[src/rtl/pipe_hazard_ctrl_if.sv]
// Control bundle between the pipeline datapath and the hazard sequencer.
// The datapath side is master; the sequencer is slave.
interface pipe_hazard_ctrl_if #(
  parameter int CNT_W = 32
);
  logic             id_valid_i;
  logic [4:0]       id_rs1_addr_i;
  logic [4:0]       id_rs2_addr_i;
  logic             id_rs1_use_i;
  logic             id_rs2_use_i;
  logic [4:0]       ex_rd_addr_i;
  logic             ex_regwen_i;
  logic             ex_memrd_i;
  logic             ex_mispredict_i;
  logic             mem_busy_i;
  logic             pc_en_o;
  logic             redirect_o;
  logic             ifid_en_o;
  logic             ifid_nop_o;
  logic             idex_en_o;
  logic             idex_nop_o;
  logic             exmem_en_o;
  logic [1:0]       state_o;
  logic [CNT_W-1:0] stall_cnt_o;
  logic [CNT_W-1:0] flush_cnt_o;

  modport master (
    output id_valid_i, id_rs1_addr_i, id_rs2_addr_i, id_rs1_use_i, id_rs2_use_i,
           ex_rd_addr_i, ex_regwen_i, ex_memrd_i, ex_mispredict_i, mem_busy_i,
    input  pc_en_o, redirect_o, ifid_en_o, ifid_nop_o, idex_en_o, idex_nop_o,
           exmem_en_o, state_o, stall_cnt_o, flush_cnt_o
  );

  modport slave (
    input  id_valid_i, id_rs1_addr_i, id_rs2_addr_i, id_rs1_use_i, id_rs2_use_i,
           ex_rd_addr_i, ex_regwen_i, ex_memrd_i, ex_mispredict_i, mem_busy_i,
    output pc_en_o, redirect_o, ifid_en_o, ifid_nop_o, idex_en_o, idex_nop_o,
           exmem_en_o, state_o, stall_cnt_o, flush_cnt_o
  );
endinterface

[src/rtl/pipe_hazard_ctrl.sv]
// Stall/flush sequencer for the 5-stage pipeline: load-use bubbles, EX mispredict
// flushes, data-memory freezes, and saturating stall/flush counters.
module pipe_hazard_ctrl #(
  parameter int LD_LAT = 1,
  parameter int CNT_W  = 32
) (
  input logic               clk_i,
  input logic               rst_ni,
  pipe_hazard_ctrl_if.slave bus
);
  typedef enum logic [1:0] {
    ST_RUN     = 2'd0,
    ST_LDSTALL = 2'd1,
    ST_MEMWAIT = 2'd2
  } state_t;

  localparam logic [3:0] LD_INIT = 4'(LD_LAT - 1);

  state_t           state_reg, state_next;
  logic [3:0]       ld_cnt_reg, ld_cnt_next;
  logic [CNT_W-1:0] stall_cnt_reg, flush_cnt_reg;

  logic pc_en, redirect, ifid_en, ifid_nop, idex_en, idex_nop, exmem_en;
  logic run_eval;
  logic load_use;

  logic [4:0] src_addr [2];
  logic [1:0] src_use;
  logic [1:0] src_hit;

  assign src_addr[0] = bus.id_rs1_addr_i;
  assign src_addr[1] = bus.id_rs2_addr_i;
  assign src_use     = {bus.id_rs2_use_i, bus.id_rs1_use_i};

  for (genvar gi = 0; gi < 2; gi++) begin : g_src
    assign src_hit[gi] = src_use[gi] && (src_addr[gi] == bus.ex_rd_addr_i);
  end

  assign load_use = bus.id_valid_i && bus.ex_memrd_i && bus.ex_regwen_i &&
                    (bus.ex_rd_addr_i != 5'd0) && (|src_hit);

  always_comb begin
    state_next  = state_reg;
    ld_cnt_next = ld_cnt_reg;
    pc_en       = 1'b1;
    redirect    = 1'b0;
    ifid_en     = 1'b1;
    ifid_nop    = 1'b0;
    idex_en     = 1'b1;
    idex_nop    = 1'b0;
    exmem_en    = 1'b1;
    run_eval    = 1'b0;

    case (state_reg)
      ST_RUN: run_eval = 1'b1;
      ST_LDSTALL: begin
        pc_en   = 1'b0;
        ifid_en = 1'b0;
        if (bus.mem_busy_i) begin
          idex_en  = 1'b0;
          exmem_en = 1'b0;
        end else begin
          idex_nop = 1'b1;
          if (ld_cnt_reg <= 4'd1) begin
            state_next  = ST_RUN;
            ld_cnt_next = 4'd0;
          end else begin
            ld_cnt_next = ld_cnt_reg - 4'd1;
          end
        end
      end
      ST_MEMWAIT: begin
        // The cycle busy drops is decided exactly as a RUN cycle would be.
        if (bus.mem_busy_i) begin
          pc_en    = 1'b0;
          ifid_en  = 1'b0;
          idex_en  = 1'b0;
          exmem_en = 1'b0;
        end else begin
          run_eval = 1'b1;
        end
      end
      default: state_next = ST_RUN;
    endcase

    if (run_eval) begin
      state_next = ST_RUN;
      if (bus.mem_busy_i) begin
        pc_en      = 1'b0;
        ifid_en    = 1'b0;
        idex_en    = 1'b0;
        exmem_en   = 1'b0;
        state_next = ST_MEMWAIT;
      end else if (bus.ex_mispredict_i) begin
        redirect = 1'b1;
        ifid_nop = 1'b1;
        idex_nop = 1'b1;
      end else if (load_use) begin
        pc_en    = 1'b0;
        ifid_en  = 1'b0;
        idex_nop = 1'b1;
        if (LD_LAT > 1) begin
          state_next  = ST_LDSTALL;
          ld_cnt_next = LD_INIT;
        end
      end
    end

    if (!rst_ni) begin
      pc_en       = 1'b0;
      redirect    = 1'b0;
      ifid_en     = 1'b0;
      ifid_nop    = 1'b1;
      idex_en     = 1'b0;
      idex_nop    = 1'b1;
      exmem_en    = 1'b0;
      state_next  = ST_RUN;
      ld_cnt_next = 4'd0;
    end
  end

  always_ff @(posedge clk_i) begin
    if (!rst_ni) begin
      state_reg     <= ST_RUN;
      ld_cnt_reg    <= 4'd0;
      stall_cnt_reg <= '0;
      flush_cnt_reg <= '0;
    end else begin
      state_reg  <= state_next;
      ld_cnt_reg <= ld_cnt_next;
      if (!pc_en && (stall_cnt_reg != '1)) begin
        stall_cnt_reg <= stall_cnt_reg + CNT_W'(1);
      end
      if (redirect && (flush_cnt_reg != '1)) begin
        flush_cnt_reg <= flush_cnt_reg + CNT_W'(1);
      end
    end
  end

  assign bus.pc_en_o     = pc_en;
  assign bus.redirect_o  = redirect;
  assign bus.ifid_en_o   = ifid_en;
  assign bus.ifid_nop_o  = ifid_nop;
  assign bus.idex_en_o   = idex_en;
  assign bus.idex_nop_o  = idex_nop;
  assign bus.exmem_en_o  = exmem_en;
  assign bus.state_o     = state_reg;
  assign bus.stall_cnt_o = stall_cnt_reg;
  assign bus.flush_cnt_o = flush_cnt_reg;
endmodule

[src/flat_wrapper.sv]
// flat-port wrapper written by rule: the top's interface ports become plain ports
module pipe_hazard_ctrl_flat 
#(
  parameter int LD_LAT = 1,
  parameter int CNT_W  = 32
)
  (clk_i, rst_ni, bus_id_valid_i, bus_id_rs1_addr_i, bus_id_rs2_addr_i, bus_id_rs1_use_i, bus_id_rs2_use_i, bus_ex_rd_addr_i, bus_ex_regwen_i, bus_ex_memrd_i, bus_ex_mispredict_i, bus_mem_busy_i, bus_pc_en_o, bus_redirect_o, bus_ifid_en_o, bus_ifid_nop_o, bus_idex_en_o, bus_idex_nop_o, bus_exmem_en_o, bus_state_o, bus_stall_cnt_o, bus_flush_cnt_o);
  pipe_hazard_ctrl_if #(.CNT_W(CNT_W)) bus_i ();
  input logic clk_i;
  input logic rst_ni;
  input wire logic [$bits(bus_i.id_valid_i)-1:0] bus_id_valid_i;
  input wire logic [$bits(bus_i.id_rs1_addr_i)-1:0] bus_id_rs1_addr_i;
  input wire logic [$bits(bus_i.id_rs2_addr_i)-1:0] bus_id_rs2_addr_i;
  input wire logic [$bits(bus_i.id_rs1_use_i)-1:0] bus_id_rs1_use_i;
  input wire logic [$bits(bus_i.id_rs2_use_i)-1:0] bus_id_rs2_use_i;
  input wire logic [$bits(bus_i.ex_rd_addr_i)-1:0] bus_ex_rd_addr_i;
  input wire logic [$bits(bus_i.ex_regwen_i)-1:0] bus_ex_regwen_i;
  input wire logic [$bits(bus_i.ex_memrd_i)-1:0] bus_ex_memrd_i;
  input wire logic [$bits(bus_i.ex_mispredict_i)-1:0] bus_ex_mispredict_i;
  input wire logic [$bits(bus_i.mem_busy_i)-1:0] bus_mem_busy_i;
  output wire logic [$bits(bus_i.pc_en_o)-1:0] bus_pc_en_o;
  output wire logic [$bits(bus_i.redirect_o)-1:0] bus_redirect_o;
  output wire logic [$bits(bus_i.ifid_en_o)-1:0] bus_ifid_en_o;
  output wire logic [$bits(bus_i.ifid_nop_o)-1:0] bus_ifid_nop_o;
  output wire logic [$bits(bus_i.idex_en_o)-1:0] bus_idex_en_o;
  output wire logic [$bits(bus_i.idex_nop_o)-1:0] bus_idex_nop_o;
  output wire logic [$bits(bus_i.exmem_en_o)-1:0] bus_exmem_en_o;
  output wire logic [$bits(bus_i.state_o)-1:0] bus_state_o;
  output wire logic [$bits(bus_i.stall_cnt_o)-1:0] bus_stall_cnt_o;
  output wire logic [$bits(bus_i.flush_cnt_o)-1:0] bus_flush_cnt_o;
  assign bus_i.id_valid_i = bus_id_valid_i;
  assign bus_i.id_rs1_addr_i = bus_id_rs1_addr_i;
  assign bus_i.id_rs2_addr_i = bus_id_rs2_addr_i;
  assign bus_i.id_rs1_use_i = bus_id_rs1_use_i;
  assign bus_i.id_rs2_use_i = bus_id_rs2_use_i;
  assign bus_i.ex_rd_addr_i = bus_ex_rd_addr_i;
  assign bus_i.ex_regwen_i = bus_ex_regwen_i;
  assign bus_i.ex_memrd_i = bus_ex_memrd_i;
  assign bus_i.ex_mispredict_i = bus_ex_mispredict_i;
  assign bus_i.mem_busy_i = bus_mem_busy_i;
  assign bus_pc_en_o = bus_i.pc_en_o;
  assign bus_redirect_o = bus_i.redirect_o;
  assign bus_ifid_en_o = bus_i.ifid_en_o;
  assign bus_ifid_nop_o = bus_i.ifid_nop_o;
  assign bus_idex_en_o = bus_i.idex_en_o;
  assign bus_idex_nop_o = bus_i.idex_nop_o;
  assign bus_exmem_en_o = bus_i.exmem_en_o;
  assign bus_state_o = bus_i.state_o;
  assign bus_stall_cnt_o = bus_i.stall_cnt_o;
  assign bus_flush_cnt_o = bus_i.flush_cnt_o;
  pipe_hazard_ctrl #(.LD_LAT(LD_LAT), .CNT_W(CNT_W)) u_core (.clk_i(clk_i), .rst_ni(rst_ni), .bus(bus_i));
endmodule
[config.mk]
export PLATFORM = asap7
export DESIGN_NAME = pipe_hazard_ctrl_flat
export DESIGN_NICKNAME = d
export VERILOG_FILES = /design/src/rtl/pipe_hazard_ctrl_if.sv /design/src/rtl/pipe_hazard_ctrl.sv /design/src/flat_wrapper.sv
export SDC_FILE = /design/constraint.sdc
export NUM_CORES = 1
export LEC_CHECK = 0
export ABC_AREA = 0
export CAP_MARGIN = 5
export CORE_AREA = 1 1 13.2 13.4
export CORNER = WC
export DETAILED_ROUTE_END_ITERATION = 10
export DIE_AREA = 0 0 14.2 14.4
export DONT_BUFFER_PORTS = 1
export PLACE_DENSITY = 0.49
export SLEW_MARGIN = 20
export SYNTH_ARGS = -nofsm -noshare
export SYNTH_HDL_FRONTEND = slang
export SYNTH_SLANG_ARGS = --single-unit
[constraint.sdc]
# times in ps, capacitances in fF
create_clock -name clk_i -period 1460 [get_ports clk_i]
set_clock_uncertainty 15 [all_clocks]
set_input_delay 0 -clock clk_i [delete_from_list [all_inputs] [get_ports clk_i]]
set_output_delay 0 -clock clk_i [all_outputs]
set_load 10 [all_outputs]
==> results by group <==
Clock network
  • Cts bufs inserted: 9
  • TritonCTS clock tree: done
  • Root Buffer: BUFx4
  • Sink Count: 65
  • Clk slew on worst S/H paths: 32 ps
  • Clk Latency, worst-skew pair: 92 ps
  • Max Buffers Root-to-Sink: 2
  • H-tree levels: 3

Final layout
  • Non-Filler Instances: 504
  • Nets: about 430
  • N_diodes: 0
  • P&R area growth vs syn: 5.06%
  • Share of layout cells above drive strength 1: 26.8%
  • Fillers: 738
  • Final Cell Area: 53.6 um2

Timing
  • Period minus WS final: 704 ps
  • Hold Violations, Final: 0
  • PnR worst setup slack: between 700 and 800 ps
  • Rel. slew slack: 28.9%
  • Setup_tns: 0 ps
  • Final setup violation count: 0
  • F_max: approximately 1.4 GHz
  • Tightest Pin Transition: 227 ps
  • Max Slew Vio Count: 0
  • RSZ-0062 raised after global routing: false
  • Tcrit/Tclk final: 48.2%

Placed design
  • Pre-CTS setup slack: between 700 and 800 ps
  • DP HPWL: 759 um
  • IO Port Bufs: 0
  • Post-placement cell count: 475
  • Placer Congestion: approximately 0.54
  • Placed Area: ~51 um2

Pwr
  • Peak VDD IR: 396 uV
  • Final Total Pwr: 0.0767 mW
  • Power Dens Cells: 1430 mW/mm2
  • Leak Pwr: 654 nW

Floorplan
  • Width of the die: 14.2 um
  • Die height: 14.4 um
  • Boundary Pins: 97
  • Initial Util: 34.5%
  • Core area: 148 um2
  • Rows: 45
  • Full die area: 204 um2

Logic synthesis
  • Synth Cell Area: 51.0 um2
  • Yosys Warn Count: 1
  • Post-synth top flop: DFFHQNx1
  • Register area share after synthesis: 37.2%
  • Yosys top cell area share: 37.2%
  • Post-synth top cells: INVx1, DFFHQNx1, AND3x1, OR3x1, BUFx2
  • Most frequent cell after synthesis: INVx1
  • Cell taking the most area after synthesis: DFFHQNx1
  • Mapped Cells: 416
  • Synth cell types: 29
  • Syn_area_per_cell: 0.123 um2
  • Synth area leaders: DFFHQNx1, INVx1, XNOR2x2
  • Synthesized flop and latch total: 65
  • Syn Nets: 440
  • Ys async rst share: 0%

Critical path
  • Delay-heaviest family, CP: simple AND/OR/NAND/NOR gates
  • CP max FO: 21
  • Crit path DAT: 762 ps
  • Crit path launch type: register
  • CP peak stage delay: 118 ps
  • Crit-path slowest cell: OR5x1
  • Worst path cell trace: OR5x2, OR5x1, OR4x2, NOR2x1, OR2x2, OR3x1, AND3x1
  • CP bufs+invs: 0
  • CP Class: reg -> reg
  • CP Capture Type: register
  • WP data required: 1517 ps

Routing
  • Post-route ant nets: 0
  • Routed WL per cell: around 2.1 um
  • Vias: approximately 3500
  • Iter 0 DRT Violations: 28
  • DR vias/cell: about 7
  • DRT Wirelength: 1070 um
  • DRC: 0
  • First-pass DRT Iterations: 2

Global routing
  • Tot GR Track Use: 6.52%
  • First-pass GRT wire length: 1660 um
  • Total gr overflow: 0
  • Vias in the first global route: between 3000 and 4000
  • M2 GRT Util: 13.5%
  • Global routing usage on M4: roughly 3.8%
  • Largest net degree at the start of global routing: 41
  • Grt M3 use: 12.4%
  • Gr busiest metal: M2

Outcome
  • Status: complete, no violations

Flow run
  • Max_cap viols: 0

Hold path
  • HP Class: in -> reg
[metrics by stage]
stage | hold slack (ps) | util, %
after floorplan | -4.05 | -
after global placement | -7.54 | 34.4
after detailed placement | -6.93 | 34.4
after CTS | 3.01 | 36.0
after global routing | 14.4 | 36.3
final | 17.9 | 36.3
[state kept, by name, summed over array words and instances, names as in the netlist]
| signal | count |
|---|---|
| u_core.bus.flush_cnt_o | 32 |
| u_core.bus.stall_cnt_o | 32 |
| u_core.bus.state_o | 1 |
[worst min-delay path: cells and delay by family]
family | cells | cell delay [ps]
buffers and inverters | 3 | 82
AOI/OAI and AO/OA | 1 | 38
[timing repair]
action / CTS / global route
setup buffers: 0 / 0
hold buffers: 10 / 1
hold endpoints to repair: 65 / 1
[cell type report]
| class | instances | area [um2] | area share (%) |
|---|---|---|---|
| Sequential cell | 65 | 19.0 | 35.4 |
| Clock buffer | 14 | 1.37 | 2.56 |
| Tap cell | 90 | 2.62 | 4.90 |
| Timing Repair Buffer | 15 | 1.40 | 2.61 |
| Clock inverter | 2 | 0.146 | 0.272 |
| Tie cell | 1 | 0.0437 | 0.0817 |
| Inverter | 73 | 3.22 | 6.02 |
| Multi-Input combinational cell | 244 | 25.8 | 48.2 |
[cells in the final DEF (no fill, tap or decap), drive strengths merged]
master / Yosys / layout
OR4: 26 / 26
INV: 73 / 75
OAI21: 19 / 19
AND3: 30 / 30
NOR3: 4 / 4
AND2: 11 / 11
AOI21: 6 / 6
DFFHQN: 65 / 65
NAND2: 18 / 18
AO21: 13 / 13
OA21: 11 / 11
BUF: 33 / 29
AND4: 3 / 3
AOI221: 1 / 1
NOR2: 7 / 7
OA211: 16 / 16
OR5: 12 / 12
AOI211: 5 / 5
TIELO: 1 / 1
OR2: 16 / 16
OR3: 28 / 28
XNOR2: 18 / 18
[logic make-up (layout without fill, tap and decap cells)]
family	Yosys count	after routing	synth area share, %
other	1	1	0.0858
flip-flops	65	65	37.2
AND/OR/NAND/NOR	155	155	29.0
AO/OA/AOI/OAI	71	71	15.9
buffers and inverters	106	104	12.1
XOR/XNOR	18	18	5.69
[report_power, final]
part           total (mW)  switching [mW]  internal (mW)
Sequential         0.0421        0.000260         0.0417
Combinational     0.00736         0.00456        0.00233
Clock              0.0273          0.0147         0.0126
[routing by layer]
metal | up-vias | routed length, um
M3 | 220 | 485
M4 | 63 | 114
M7 | - | 0
M1 | 1377 | -
M6 | 0 | 0
M5 | 0 | 55
M2 | 1851 | 415
[path summary, 6_finish.rpt]
path                                   start                    endpoint  slack [ps]  cells past startpoint
hold reg to reg   u_core.bus.stall_cnt_o[15]  u_core.bus.stall_cnt_o[15]          74                      1
setup reg to reg   u_core.bus.stall_cnt_o[0]  u_core.bus.stall_cnt_o[29]         756                      7
setup / recovery   u_core.bus.stall_cnt_o[0]  u_core.bus.stall_cnt_o[29]         756                      7
hold / removal                        rst_ni  u_core.bus.stall_cnt_o[28]          18                      4
No activity file was read; power rests on OpenSTA's default activity.
